<file path="config.mk">
export PLATFORM = ihp-sg13g2
export DESIGN_NAME = adc_conv_scheduler
export DESIGN_NICKNAME = d
export VERILOG_FILES = /design/src/rtl/adc_seq_pkg.sv /design/src/rtl/sync_edge_det.sv /design/src/rtl/adc_conv_scheduler.sv
export SDC_FILE = /design/constraint.sdc
export NUM_CORES = 1
export LEC_CHECK = 0
export BUFFER_PORTS_ARGS = -buffer_cell sg13g2_buf_4
export CAP_MARGIN = 20
export CORE_ASPECT_RATIO = 2
export CORE_MARGIN = 17
export CORE_UTILIZATION = 45
export DETAILED_ROUTE_END_ITERATION = 6
export PLACE_DENSITY = 0.76
export SLEW_MARGIN = 15
export SYNTH_ARGS = -nofsm -noshare
export SYNTH_HDL_FRONTEND = slang
export SYNTH_SLANG_ARGS = --single-unit
</file>
<file path="constraint.sdc">
create_clock -name clk -period 4.3 [get_ports clk]
set_input_delay 0.86 -clock clk [delete_from_list [all_inputs] [get_ports clk]]
set_output_delay 0.86 -clock clk [all_outputs]
set_load 0.02 [all_outputs]
</file>
<file path="src/rtl/adc_seq_pkg.sv">
// ---------------------------------------------------------------------------
// adc_seq_pkg
// Shared definitions for the ADC conversion scheduler: sequencer state
// encoding, oversample codes, result/accumulator widths and a helper that
// turns an oversample code into the number of conversions it requests.
// ---------------------------------------------------------------------------
package adc_seq_pkg;

    localparam int RESULT_W = 12;   // SAR result width
    localparam int ACC_W    = 15;   // holds 8 x 4095 without overflow

    // Oversample codes: 2^code conversions are averaged.
    localparam logic [1:0] OSR_X1 = 2'd0;
    localparam logic [1:0] OSR_X2 = 2'd1;
    localparam logic [1:0] OSR_X4 = 2'd2;
    localparam logic [1:0] OSR_X8 = 2'd3;

    typedef enum logic [2:0] {
        ST_IDLE = 3'd0,
        ST_ARM  = 3'd1,
        ST_WAIT = 3'd2,
        ST_ACC  = 3'd3,
        ST_DONE = 3'd4
    } state_t;

    // Number of conversions requested by an oversample code.
    function automatic logic [3:0] conv_total(input logic [1:0] code);
        return 4'd1 << code;
    endfunction

endpackage

</file>
<file path="src/rtl/sync_edge_det.sv">
// ---------------------------------------------------------------------------
// sync_edge_det
// Two-flop synchroniser followed by a rising-edge detector.
//   clk   : destination clock
//   rst   : asynchronous active-high reset, clears all flops
//   din   : asynchronous input
//   pulse : one clk-cycle pulse after a synchronised 0->1 transition
// ---------------------------------------------------------------------------
module sync_edge_det (
    input  logic clk,
    input  logic rst,
    input  logic din,
    output logic pulse
);

    logic meta;
    logic sync;
    logic sync_d;

    always_ff @(posedge clk or posedge rst) begin
        if (rst) begin
            meta   <= 1'b0;
            sync   <= 1'b0;
            sync_d <= 1'b0;
        end else begin
            meta   <= din;
            sync   <= meta;
            sync_d <= sync;
        end
    end

    assign pulse = sync & ~sync_d;

endmodule

</file>
<file path="src/rtl/adc_conv_scheduler.sv">
// ---------------------------------------------------------------------------
// adc_conv_scheduler
// Sequences one or more SAR conversions per request and averages them.
//   clk, rst        : clock, asynchronous active-high reset
//   start           : one-cycle request for an averaged conversion
//   osr             : oversample code (1/2/4/8 conversions)
//   sel_12b_in      : requested 12-bit mode
//   cal_req         : one-cycle request for a calibration conversion
//   clear_err       : clears timeout_err (a simultaneous set wins)
//   adc_done        : asynchronous done flag from the SAR FSM
//   adc_result      : SAR result
//   st_conv         : start-conversion pulse, ST_CONV_CYCLES wide
//   sel_12b, cal    : mode latched for the run, driven to the SAR FSM
//   avg_out         : averaged result, held between runs
//   avg_valid       : one-cycle pulse when avg_out updates
//   busy            : sequencer not idle
//   timeout_err     : sticky, set when adc_done does not arrive in time
//   fsm_state       : current sequencer state, for observation
// Handshake: start/cal_req are sampled only in IDLE; every other cycle they
// are ignored. adc_done is edge-sensitive and only honoured in WAIT.
// ---------------------------------------------------------------------------
module adc_conv_scheduler
    import adc_seq_pkg::*;
#(
    parameter int ST_CONV_CYCLES = 2,
    parameter int TIMEOUT_CYCLES = 64
) (
    input  logic                clk,
    input  logic                rst,
    input  logic                start,
    input  logic [1:0]          osr,
    input  logic                sel_12b_in,
    input  logic                cal_req,
    input  logic                clear_err,
    input  logic                adc_done,
    input  logic [RESULT_W-1:0] adc_result,
    output logic                st_conv,
    output logic                sel_12b,
    output logic                cal,
    output logic [RESULT_W-1:0] avg_out,
    output logic                avg_valid,
    output logic                busy,
    output logic                timeout_err,
    output logic [2:0]          fsm_state
);

    localparam int TO_W = $clog2(TIMEOUT_CYCLES + 1);

    state_t            state;
    logic [1:0]        osr_q;
    logic              cal_run;
    logic [3:0]        st_cnt;
    logic [TO_W-1:0]   to_cnt;
    logic [3:0]        conv_cnt;
    logic [ACC_W-1:0]  acc;
    logic [ACC_W-1:0]  acc_shifted;
    logic              done_edge;

    sync_edge_det u_done_sync (
        .clk   (clk),
        .rst   (rst),
        .din   (adc_done),
        .pulse (done_edge)
    );

    assign acc_shifted = acc >> osr_q;
    assign fsm_state   = state;

    always_ff @(posedge clk or posedge rst) begin
        if (rst) begin
            state       <= ST_IDLE;
            osr_q       <= OSR_X1;
            cal_run     <= 1'b0;
            st_cnt      <= '0;
            to_cnt      <= '0;
            conv_cnt    <= '0;
            acc         <= '0;
            st_conv     <= 1'b0;
            sel_12b     <= 1'b0;
            cal         <= 1'b0;
            avg_out     <= '0;
            avg_valid   <= 1'b0;
            busy        <= 1'b0;
            timeout_err <= 1'b0;
        end else begin
            avg_valid <= 1'b0;
            // Clear first so that a timeout in the same cycle overrides it.
            if (clear_err) timeout_err <= 1'b0;

            case (state)
                ST_IDLE: begin
                    acc      <= '0;
                    conv_cnt <= '0;
                    if (start || cal_req) begin
                        osr_q   <= osr;
                        sel_12b <= sel_12b_in;
                        cal_run <= cal_req;   // cal_req wins; start is dropped
                        cal     <= cal_req;
                        busy    <= 1'b1;
                        st_conv <= 1'b1;
                        st_cnt  <= '0;
                        state   <= ST_ARM;
                    end
                end

                // st_conv is already high on ARM entry, so it stays high for
                // exactly ST_CONV_CYCLES cycles.
                ST_ARM: begin
                    if (st_cnt == 4'(ST_CONV_CYCLES - 1)) begin
                        st_conv <= 1'b0;
                        to_cnt  <= '0;
                        state   <= ST_WAIT;
                    end else begin
                        st_cnt <= st_cnt + 4'd1;
                    end
                end

                ST_WAIT: begin
                    if (done_edge) begin
                        acc      <= acc + {{(ACC_W-RESULT_W){1'b0}}, adc_result};
                        conv_cnt <= conv_cnt + 4'd1;
                        state    <= ST_ACC;
                    end else if (to_cnt == TO_W'(TIMEOUT_CYCLES - 1)) begin
                        timeout_err <= 1'b1;
                        cal         <= 1'b0;
                        busy        <= 1'b0;
                        state       <= ST_IDLE;
                    end else begin
                        to_cnt <= to_cnt + 1'b1;
                    end
                end

                ST_ACC: begin
                    if (cal_run) begin
                        cal   <= 1'b0;
                        busy  <= 1'b0;
                        state <= ST_IDLE;
                    end else if (conv_cnt < conv_total(osr_q)) begin
                        st_conv <= 1'b1;
                        st_cnt  <= '0;
                        state   <= ST_ARM;
                    end else begin
                        state <= ST_DONE;
                    end
                end

                ST_DONE: begin
                    avg_out   <= acc_shifted[RESULT_W-1:0];
                    avg_valid <= 1'b1;
                    busy      <= 1'b0;
                    state     <= ST_IDLE;
                end

                default: begin
                    st_conv <= 1'b0;
                    cal     <= 1'b0;
                    busy    <= 1'b0;
                    state   <= ST_IDLE;
                end
            endcase
        end
    end

endmodule
</file>
==> results of run 1 <==
## worst min path at each step
| stage | cells after the start | slack [ns] | to | startpoint |
|---|---|---|---|---|
| 2_1_floorplan | 0 | 0.18 | u_done_sync.sync$_DFF_PP0_ | u_done_sync.meta$_DFF_PP0_ |
| 3_3_place_gp | 0 | 0.19 | u_done_sync.sync$_DFF_PP0_ | u_done_sync.meta$_DFF_PP0_ |
| 3_5_place_dp | 0 | 0.19 | u_done_sync.sync$_DFF_PP0_ | u_done_sync.meta$_DFF_PP0_ |
| 4_1_cts | 0 | 0.18 | u_done_sync.sync$_DFF_PP0_ | u_done_sync.meta$_DFF_PP0_ |
| 5_1_grt | 0 | 0.20 | u_done_sync.sync$_DFF_PP0_ | u_done_sync.meta$_DFF_PP0_ |
| 6_report | 0 | 0.19 | u_done_sync.sync$_DFF_PP0_ | u_done_sync.meta$_DFF_PP0_ |
## cells by family (layout without fill, tap and decap cells)
kind of cell | after synthesis | in the layout | synth area share, %
and+or+nand+nor | 137 | 137 | 19.32
DFF | 57 | 57 | 45.67
AOI/OAI and AO/OA | 97 | 97 | 15.07
xor gates and xnor gates | 12 | 12 | 2.849
buffers and inverters | 35 | 110 | 4.570
muxes | 29 | 29 | 12.52
## per-layer routing
layer / share of wire (%) / vias up / global-route usage (%)
Metal5: 0 / - / 0
Metal4: 3.5 / 0 / 0.1867
Metal3: 33 / 81 / 8.182
Metal2: 64 / 1300 / 21.72
Metal1: - / 1490 / -
## sequential cells by signal (all words and copies together), names as in the netlist, 2 cells and up
register	count
acc	15
avg_out	12
conv_cnt	4
fsm_state	3
osr_q	2
st_cnt	4
to_cnt	7
## where the power goes
group	switching, mW	total, mW	internal, mW
sequential	0.0826	0.953	0.871
combinational	0.322	0.635	0.313
clock	0.202	0.763	0.560
total	0.607	2.35	1.74
## through the flow
step	cells	instance area (µm²)	total power, mW	hold slack, ns
detailed placement	418	6730	1.586	0.1856
finish	442	7517	2.351	0.1930
floorplan	367	6115	1.427	0.1836
global placement	418	6730	1.564	0.1857
CTS	442	7517	2.362	0.1815
global route	442	7517	2.454	0.1995
## worst reg2reg max path: stages (launching register included)
cell and delay, ns:
dfrbpq_1 0.22, a22oi_1 0.13, o21ai_1 0.10, a22oi_1 0.18
nor4_1 0.11, nor4_2 0.29, a22oi_1 0.14, or4_1 0.25
a21oi_2 0.13, mux2_1 0.19, nand2_2 0.04
## area by class of cell
class                      count  area (µm²)  share of cell area, %
multi-input combinational    275        3043                  40.48
sequential                    57        2792                  37.15
timing repair buffer          71       812.9                  10.81
clock buffer                  17       749.3                  9.969
inverter                      15       81.65                  1.086
clock inverter                 7       38.10                 0.5069
## synthesized netlist by cell type (2+ instances only)
cell type	count	share of area (%)
nor3_1	8	1.2
mux4_1	12	7.5
nor2_1	24	2.8
nand3_1	9	1.3
a221oi_1	2	0.47
xor2_1	6	1.4
nand2b_1	7	1.0
xnor2_1	6	1.4
a22oi_1	6	1.1
or2_1	8	1.2
buf_4	5	1.2
or3_1	4	0.83
and2_1	10	1.5
nand2_2	2	0.36
nand3b_1	2	0.42
nor2b_1	8	1.2
dfrbpq_1	57	46
inv_1	15	1.3
o21ai_1	58	8.6
a21o_1	4	0.83
mux2_1	17	5.0
nand2_1	45	5.3
nor4_1	2	0.36
nand4_1	2	0.36
nor2_2	2	0.36
a21oi_1	26	3.9
buf_1	14	1.7
==> results_dict.tcl, run 1 <==
set metrics [dict create \
    mostFrequentLayoutCells "o21ai_1 (58), dfrbpq_1 (57), nand2_1 (45)" \
    post-place-ws_ns 1.735 \
    grt_pass1_wl_mm 17.84 \
    cts.path.max_buffers 2 \
    metal3_length_mm 3.694 \
    drive_gt1_share_pct 14.48 \
    cts.repair.resized 0 \
    ys_dominant_reg_cell "dfrbpq_1" \
    worstMarginPinSlew_ns 0.6426 \
    insertion_delay_ns 0.29 \
    grt_max_degree 17 \
    worstSetupStartpoint "adc_result[0]" \
    netlist_area_um2 6115 \
    rr_endpoint "acc[14]$_DFFE_PP0P_" \
    ff2ff_setup_slack_ns 2.39 \
    ios 42 \
    drc_errors 0 \
    period_share_pct 53.26 \
    maxCapViolations 0 \
    clock_skew_ns 0.006468 \
    drv_fanout 1 \
    timing.fmax_mhz 436.6 \
    status "finished with violations" \
    num-nets-final 458 \
    cp-end-kind "register" \
    relSlewSlack_pct 74.37 \
    vias 2871 \
    hold_viol 0 \
    rsz0062_at_grt "false" \
    crit_cells 11 \
    path_class "input pin to register" \
    yosys_warnings 1 \
    slowest_stage "nor4_2" \
    crit_family "simple AND/OR/NAND/NOR gates" \
    first_iter_violations 181 \
    synth.distinct_cells 33 \
    p_leak_nw 413.5 \
    routed_wirelength_mm 11.35 \
    cts_max_level 4 \
    worstHoldPathType "register to register" \
    fp.dieArea_um2 23150 \
    required_ns 4.47 \
    antenna_found_initial 0 \
    finalCoreUtilization_pct 56.34 \
    numCtsBuffers 17 \
    synthCells 367 \
    fillers 737 \
    cp_max_fo 6 \
    power_density_nw_per_um2 312.8 \
    wl_per_cell_um 25.67 \
    synth_nets 388 \
    fin_setup_tns_ns 0 \
    r2r-start "acc[1]$_DFFE_PP0P_" \
    avgSynthCellArea_um2 16.66 \
    violations "fanout limit" \
    path_clk_slew_ns 0.03 \
    crit_path_start_kind "input pin" \
    cts_root_buf "buf_8" \
    grt.overflow.total 0 \
    crit_end "acc[14]$_DFFE_PP0P_" \
    port_buffers 41 \
    r2r_cells 10 \
    rows 43 \
    seq_area_frac_synth_pct 45.67 \
    first_global_vias 2770 \
    area_growth_pct 22.94 \
    initial_utilization_pct 45.83 \
    cts_tree "built" \
    crit_arrival_ns 2.46 \
    ir_drop_uv 1741 \
    cts.sinks 57 \
    setup_viol 0 \
    fin_ws_ns 2.010 \
    drv_slew 0 \
    path_cells "buf_4, a22oi_1, o21ai_1, a22oi_1, nor4_1, nor4_2, a22oi_1, or4_1, a21oi_2, mux2_1, nand2_2" \
    fp.dieW_um 116.4 \
    diodes 0 \
    critical-path-max-stage-delay_ns 0.29 \
    ant_nets 0 \
    dp_hpwl_mm 8.821 \
    cts_hold_buffers 0 \
    fp.dieH_um 198.9 \
    crit_buf_inv 1 \
    wl_metal4_um 399 \
    gp_congestion 0.4797 \
    grt_usage_pct 7.032 \
    ys_seq_elements 57 \
    taps 0 \
    post-cts-setup-buffer-count 0 \
    final_common_cell "o21ai_1" \
    wl_metal2_mm 7.252 \
    core_um2 13340 \
    viasPerCell 6.495 \
    cpMostUsedCell "a22oi_1" \
    drt_pass1_iterations 4 \
    period_minus_slack_ns 2.290 \
]
(Power assumes the default switching activity.)
==> run 2: changes to the inputs <==
--- a/config.mk
+++ b/config.mk
@@ -5,13 +5,14 @@
 export SDC_FILE = /design/constraint.sdc
 export NUM_CORES = 1
 export LEC_CHECK = 0
+export ABC_AREA = 1
 export BUFFER_PORTS_ARGS = -buffer_cell sg13g2_buf_4
 export CAP_MARGIN = 20
 export CORE_ASPECT_RATIO = 2
 export CORE_MARGIN = 17
 export CORE_UTILIZATION = 45
 export DETAILED_ROUTE_END_ITERATION = 6
-export PLACE_DENSITY = 0.76
+export PLACE_DENSITY = 0.79
 export SLEW_MARGIN = 15
 export SYNTH_ARGS = -nofsm -noshare
 export SYNTH_HDL_FRONTEND = slang
==> constraint.sdc (replaced) <==
create_clock -name clk -period 2.1 [get_ports clk]
set_input_delay 0.42 -clock clk [delete_from_list [all_inputs] [get_ports clk]]
set_output_delay 0.42 -clock clk [all_outputs]
set_load 0.02 [all_outputs]
==> run 2 against run 1 <==
  * The run still ends with fanout limit unresolved
  * Clock power increased by 100%
  * Register-to-register slack got worse by 2.0 ns
  * Via count decreased by 1.7%
  * Synthesized cell count increased by 8.7%
  * Power increased by 100%
  * First-iteration DRC count increased by 23%
  * Global-route usage increased by 0.27 points
  * Critical path depth increased by 5
  * Sequential power increased by 110%
  * Hold slack about the same
  * Non-clock buffer count decreased by 5
  * Largest cell class is now registers
  * Largest power group unchanged
==> results_dict.tcl, run 2 <==
set metrics [dict create \
    status "finished with violations" \
    violations "fanout limit" \
    placedInstanceArea_um2 6347 \
    first_iter_violations 223 \
    cts.repair.resized 0 \
    fillers 665 \
    grt_usage_pct 7.298 \
    ys_seq_elements 57 \
    final_common_cell "inv_1" \
    initial_utilization_pct 46.13 \
    taps 0 \
    fp.dieH_um 192.2 \
    critical-path-max-stage-delay_ns 0.19 \
    drt_pass1_iterations 4 \
    drc_errors 0 \
    period_minus_slack_ns 1.715 \
    port_buffers 41 \
    antenna_found_initial 0 \
    wl_per_cell_um 21.93 \
    swShare_pct 27.11 \
    p_comb_share_pct 25.3 \
    cts_root_buf "buf_8" \
    period_share_pct 81.68 \
    seq_area_frac_synth_pct 49.61 \
    drv_fanout 1 \
    worstHoldPathType "register to register" \
    cp_max_fo 5 \
    power_mw 4.728 \
    insertion_delay_ns 0.29 \
    crit_family "simple AND/OR/NAND/NOR gates" \
    cts.path.max_buffers 2 \
    ys_dominant_reg_cell "dfrbpq_1" \
    yosys_warnings 1 \
    synth_nets 420 \
    dp_hpwl_mm 8.409 \
    ys_top_cells_by_area "dfrbpq_1 (50%), o21ai_1 (9.2%), nand2_1 (8.5%)" \
    cp-end-kind "register" \
    power_frac_clock_pct 33.1 \
    synth_most_common_cell "nand2_1" \
    grt.overflow.total 0 \
    ios 42 \
    largest_register "acc" \
    required_ns 2.25 \
    avgSynthCellArea_um2 14.11 \
    fp.dieArea_um2 21730 \
    slowest_stage "dfrbpq_1" \
    hold_viol 0 \
    cts_tree "built" \
    largest_reg_flops 15 \
    rsz0062_at_grt "false" \
    maxCapViolations 0 \
    fp.dieW_um 113.1 \
    synthCells 399 \
    vias 2822 \
    grt_max_degree 17 \
    cpMostUsedCell "inv_1" \
    ir_drop_uv 15710 \
    cts.sinks 57 \
    fin_ws_ns 0.3848 \
    routed_wirelength_mm 10.55 \
    reg_top3 "acc: 15 flops, avg_out: 12 flops, to_cnt: 7 flops" \
    p_leak_nw 365.2 \
    relSlewSlack_pct 89.70 \
    worstMarginPinSlew_ns 0.2582 \
    cts_hold_buffers 0 \
    post-cts-setup-buffer-count 0 \
    clock_skew_ns 0.005638 \
    synth_commonest_cells "nand2_1 (66), inv_1 (62), dfrbpq_1 (57), o21ai_1 (57)" \
    path_clk_slew_ns 0.03 \
    area_growth_pct 26.76 \
    diodes 0 \
    netlist_area_um2 5628 \
    intPower_mw 3.446 \
    timing.fmax_mhz 583.0 \
    numCtsBuffers 17 \
    grt_pass1_wl_mm 17.19 \
    crit_buf_inv 6 \
    hold-worst-slack_ns 0.1933 \
    gp_congestion 0.4963 \
    path_class "register to register" \
    ant_nets 0 \
    num-nets-final 497 \
    power_density_nw_per_um2 662.7 \
    drv_slew 0 \
    post-place-ws_ns 0.1387 \
    rows 41 \
    p_sw_mw 1.282 \
    viasPerCell 5.867 \
    synth.distinct_cells 22 \
    first_global_vias 2691 \
    synth_top_area_share_pct 49.61 \
    crit_path_start_kind "register" \
    cts_max_level 4 \
    path_cells "inv_1, nor3_1, inv_1, nor2_1, inv_1, nor2_1, inv_1, nor2_1, inv_1, nor2_1, o21ai_1, nand2_1, nor2_1, inv_1, nand3_1, o21ai_1" \
    fin_area_um2 7134 \
    crit_arrival_ns 1.87 \
    drive_gt1_share_pct 16.42 \
    synth_top_area_cell "dfrbpq_1" \
    fin_setup_tns_ns 0 \
    setup_viol 0 \
    mostFrequentLayoutCells "inv_1 (69), nand2_1 (66), o21ai_1 (57), dfrbpq_1 (57), buf_4 (41)" \
    seqPwrFrac_pct 41.6 \
    core_um2 12200 \
]
-- run 2: cell type report --
class	count	area (µm²)	area share [%]
repair buffers	66	776.6	10.89
clock inverters	7	38.10	0.5341
multi-input cells	272	2440	34.21
flip-flops and latches	57	2792	39.14
clock buffers	17	749.3	10.50
inverters	62	337.5	4.730
-- run 2: routing by layer --
layer | share of wire [%] | track usage [%] | wire length [µm] | vias up
Metal3 | 35 | 9.065 | 3677 | 87
Metal2 | 60 | 21.33 | 6284 | 1235
Metal4 | 5.5 | 0.1289 | 584 | 0
Metal5 | 0 | 0 | 0 | -
Metal1 | - | - | - | 1500
-- run 2: path summary, 6_finish.rpt --
kind                                       startpoint                         end  slack [ns]  cells past startpoint
max                             to_cnt[0]$_DFFE_PP0P_    fsm_state[1]$_DFFE_PP0P_        0.38                     16
min                        u_done_sync.meta$_DFF_PP0_  u_done_sync.sync$_DFF_PP0_        0.19                      0
max reg2reg                     to_cnt[0]$_DFFE_PP0P_    fsm_state[1]$_DFFE_PP0P_        0.38                     16
min reg2reg                u_done_sync.meta$_DFF_PP0_  u_done_sync.sync$_DFF_PP0_        0.19                      0
max in group asynchronous                         rst    fsm_state[1]$_DFFE_PP0P_        1.16                      4
min in group asynchronous                         rst       timeout_err$_DFF_PP0_        0.48                      2
-- run 2: power groups by stage --
| stage | registers, mW | clock network (mW) | logic [mW] |
|---|---|---|---|
| finish | 1.97 | 1.56 | 1.20 |
| global route | 1.99 | 1.63 | 1.34 |
| CTS | 1.97 | 1.58 | 1.21 |
| detailed placement | 1.98 | 0 | 1.20 |
| global placement | 1.97 | 0 | 1.16 |
| floorplan | 2.00 | 0 | 0.759 |
-- run 2: worst register-to-register path: stages, from the launching register on --
cell and delay (ns):
dfrbpq_1 0.19, inv_1 0.06, nor3_1 0.12, inv_1 0.08, nor2_1 0.09, inv_1 0.06, nor2_1 0.08, inv_1 0.05
nor2_1 0.06, inv_1 0.05, nor2_1 0.11, o21ai_1 0.12, nand2_1 0.13, nor2_1 0.07, inv_1 0.08, nand3_1 0.12
o21ai_1 0.11
-- run 2: cell families (layout without fill, tap and decap cells) --
kind of cell	Yosys count	after routing	synth area share, %
simple gates	162	162	23.66
compound gates	98	98	16.15
buf+inv	70	152	7.028
flops	57	57	49.61
mux	7	7	2.257
xor+xnor	5	5	1.290
-- run 2: through the flow --
| step | instances | util [%] |
|---|---|---|
| 3_5_place_dp | 457 | 52.02 |
| 6_report | 481 | 58.48 |
| 4_1_cts | 481 | 58.48 |
| 2_1_floorplan | 399 | - |
| 3_3_place_gp | 457 | 52.02 |
| 5_1_grt | 481 | 58.48 |
==> run 3: changes to the inputs <==
==> constraint.sdc (replaced) <==
create_clock -name clk -period 1.4 [get_ports clk]
set_input_delay 0.28 -clock clk [delete_from_list [all_inputs] [get_ports clk]]
set_output_delay 0.28 -clock clk [all_outputs]
set_load 0.02 [all_outputs]
==> run 3 against run 2 <==
  * The flow finishes with violations (fanout limit, setup timing)
  * Register-to-register slack got worse by 0.58 ns
  * Final area rose by 11%
  * Sequential power rose by 50%
  * Combinational power rose by 82%
  * Global-route usage rose by 1.2 points
  * Power rose by 58%
  * Core utilization rose by 6.5 points
  * Clock-buffer cell count did not move
  * Wire length rose by 16%
  * Cell count rose by 19%
  * Clock skew rose by 0.0064 ns
  * Largest cell class unchanged
  * Largest power group unchanged
==> results_dict.tcl, run 3 (synthesized netlist as in run 2, its figures left out) <==
set metrics [dict create \
    drive_gt1_share_pct 21.68 \
    fp.dieArea_um2 21730 \
    viasPerCell 5.685 \
    area_growth_pct 40.94 \
    r2r_cells 21 \
    mostFrequentLayoutCells "buf_1 (101), nand2_1 (62), inv_1 (58)" \
    instances_no_fill 572 \
    fp.dieW_um 113.1 \
    period_share_pct 114.0 \
    power_density_nw_per_um2 941.6 \
    first_global_vias 3031 \
    path_clk_slew_ns 0.03 \
    cts_tree "built" \
    maxCapViolations 0 \
    insertion_delay_ns 0.30 \
    ios 42 \
    path_class "register to register" \
    drv_fanout 1 \
    dpl.cell_count 509 \
    initial_utilization_pct 46.13 \
    reg_top3 "acc: 15 flops, avg_out: 12 flops, to_cnt: 7 flops" \
    diodes 0 \
    cp-end-kind "register" \
    fin_ws_ns -0.1961 \
    cts_root_buf "buf_8" \
    worstSetupStartpoint "acc[0]$_DFFE_PP0P_" \
    core_um2 12200 \
    cts.sinks 57 \
    setup_viol 10 \
    largest_register "acc" \
    port_buffers 41 \
    status "finished with violations" \
    hold_viol 0 \
    cts.path.max_buffers 2 \
    cts_hold_buffers 0 \
    violations "fanout limit, setup timing" \
    gp_congestion 0.4932 \
    ir_drop_uv 5528 \
    antenna_found_initial 0 \
    relSlewSlack_pct 90.29 \
    numCtsBuffers 17 \
    timing.fmax_mhz 626.5 \
    ant_nets 0 \
    wl_per_cell_um 21.47 \
    vias 3252 \
    hold-worst-slack_ns 0.07078 \
    r2r-start "acc[0]$_DFFE_PP0P_" \
    rsz0062_at_grt "true" \
    grt_usage_pct 8.468 \
    grt.overflow.total 0 \
    post-place-ws_ns -0.3364 \
    ff2ff_setup_slack_ns -0.20 \
    worstMarginPinSlew_ns 0.2434 \
    crit_end "acc[14]$_DFFE_PP0P_" \
    fp.dieH_um 192.2 \
    required_ns 1.57 \
    placedInstanceArea_um2 6751 \
    first_iter_violations 235 \
    worstHoldPathType "input pin to register" \
    largest_reg_flops 15 \
    rows 41 \
    drv_slew 0 \
    crit_path_start_kind "register" \
    fin_area_um2 7933 \
    dp_hpwl_mm 9.046 \
    grt_max_degree 17 \
    p_leak_nw 325.8 \
    routed_wirelength_mm 12.28 \
    cts_max_level 4 \
    drc_errors 0 \
    cp_max_fo 2 \
    clock_skew_ns 0.01204 \
    crit_arrival_ns 1.77 \
    period_minus_slack_ns 1.596 \
    rr_endpoint "acc[14]$_DFFE_PP0P_" \
    grt_pass1_wl_mm 19.51 \
    final_common_cell "buf_1" \
    num-nets-final 588 \
    drt_pass1_iterations 5 \
    taps 0 \
]
run 3: changes by cell type in the layout (fill, tap and decap cells not counted), moves of 3 or more:
cell,before,now
buf_2,0,12
dfrbpq_1,57,54
nand2_2,17,21
buf_4,41,44
inv_1,69,58
buf_1,25,101
nand2_1,66,62
inv_2,0,10
nor2_1,35,26
dfrbpq_2,0,3
nor2_2,1,10
run 3: repair_timing:
item	CTS	global route
gates resized for setup	10	26
endpoints found under the setup margin	20	29
setup buffers	31	16
cloned	0	0
pin swaps	12	18
run 3: worst max-delay path: stages (launching register included):
cell	delay (ns)
dfrbpq_2	0.19
nand2_2	0.05
o21ai_1	0.14
nand2_2	0.08
nand2_2	0.04
nand2_2	0.05
nand2_2	0.04
nand2_2	0.05
nand2_2	0.05
nand2_2	0.05
nand3_1	0.05
nand3_1	0.11
nand2_2	0.06
nand2_2	0.05
nand2_2	0.05
nand2_2	0.07
nand2_2	0.05
nand2_2	0.05
nor2_2	0.07
nand2_2	0.05
nand2_2	0.03
nor2b_2	0.09
run 3: layer usage:
metal   global-route usage [%]  wire, µm
Metal2                   24.72      7208
Metal3                   9.640      3694
Metal4                   1.289      1339
Metal5                       0        40
run 3: area by class of cell:
class                           instances  area [µm²]
Clock buffer                           17       749.3
Clock inverter                          7       38.10
Fill cell                             619        4267
Inverter                               62       361.1
Multi-Input combinational cell        272        2506
Sequential cell                        57        2798
Timing Repair Buffer                  157        1481
run 3: worst min path at each step:
stage,startpoint,endpoint,slack [ns],depth (start not counted)
final,adc_done,u_done_sync.meta$_DFF_PP0_,0.07,1
after global routing,adc_done,u_done_sync.meta$_DFF_PP0_,0.03,1
after CTS,adc_done,u_done_sync.meta$_DFF_PP0_,0.06,1
after detailed placement,u_done_sync.meta$_DFF_PP0_,u_done_sync.sync$_DFF_PP0_,0.19,0
after global placement,u_done_sync.meta$_DFF_PP0_,u_done_sync.sync$_DFF_PP0_,0.18,0
after floorplan,u_done_sync.meta$_DFF_PP0_,u_done_sync.sync$_DFF_PP0_,0.18,0
run 3: where the power goes:
part / internal [mW] / switching (mW)
Clock: 1.72 / 0.619
Sequential: 2.77 / 0.180
Combinational: 0.901 / 1.27
run 3: through the flow:
stage / TNS, ns / util, % / power, mW
final: -1.123 / 65.02 / 7.469
after global routing: -2.771 / 65.02 / 7.856
after CTS: -0.9583 / 63.95 / 7.375
after detailed placement: -2.266 / 55.34 / 4.926
after global placement: -1.397 / 55.34 / 4.866
after floorplan: -0.4090 / - / 4.140
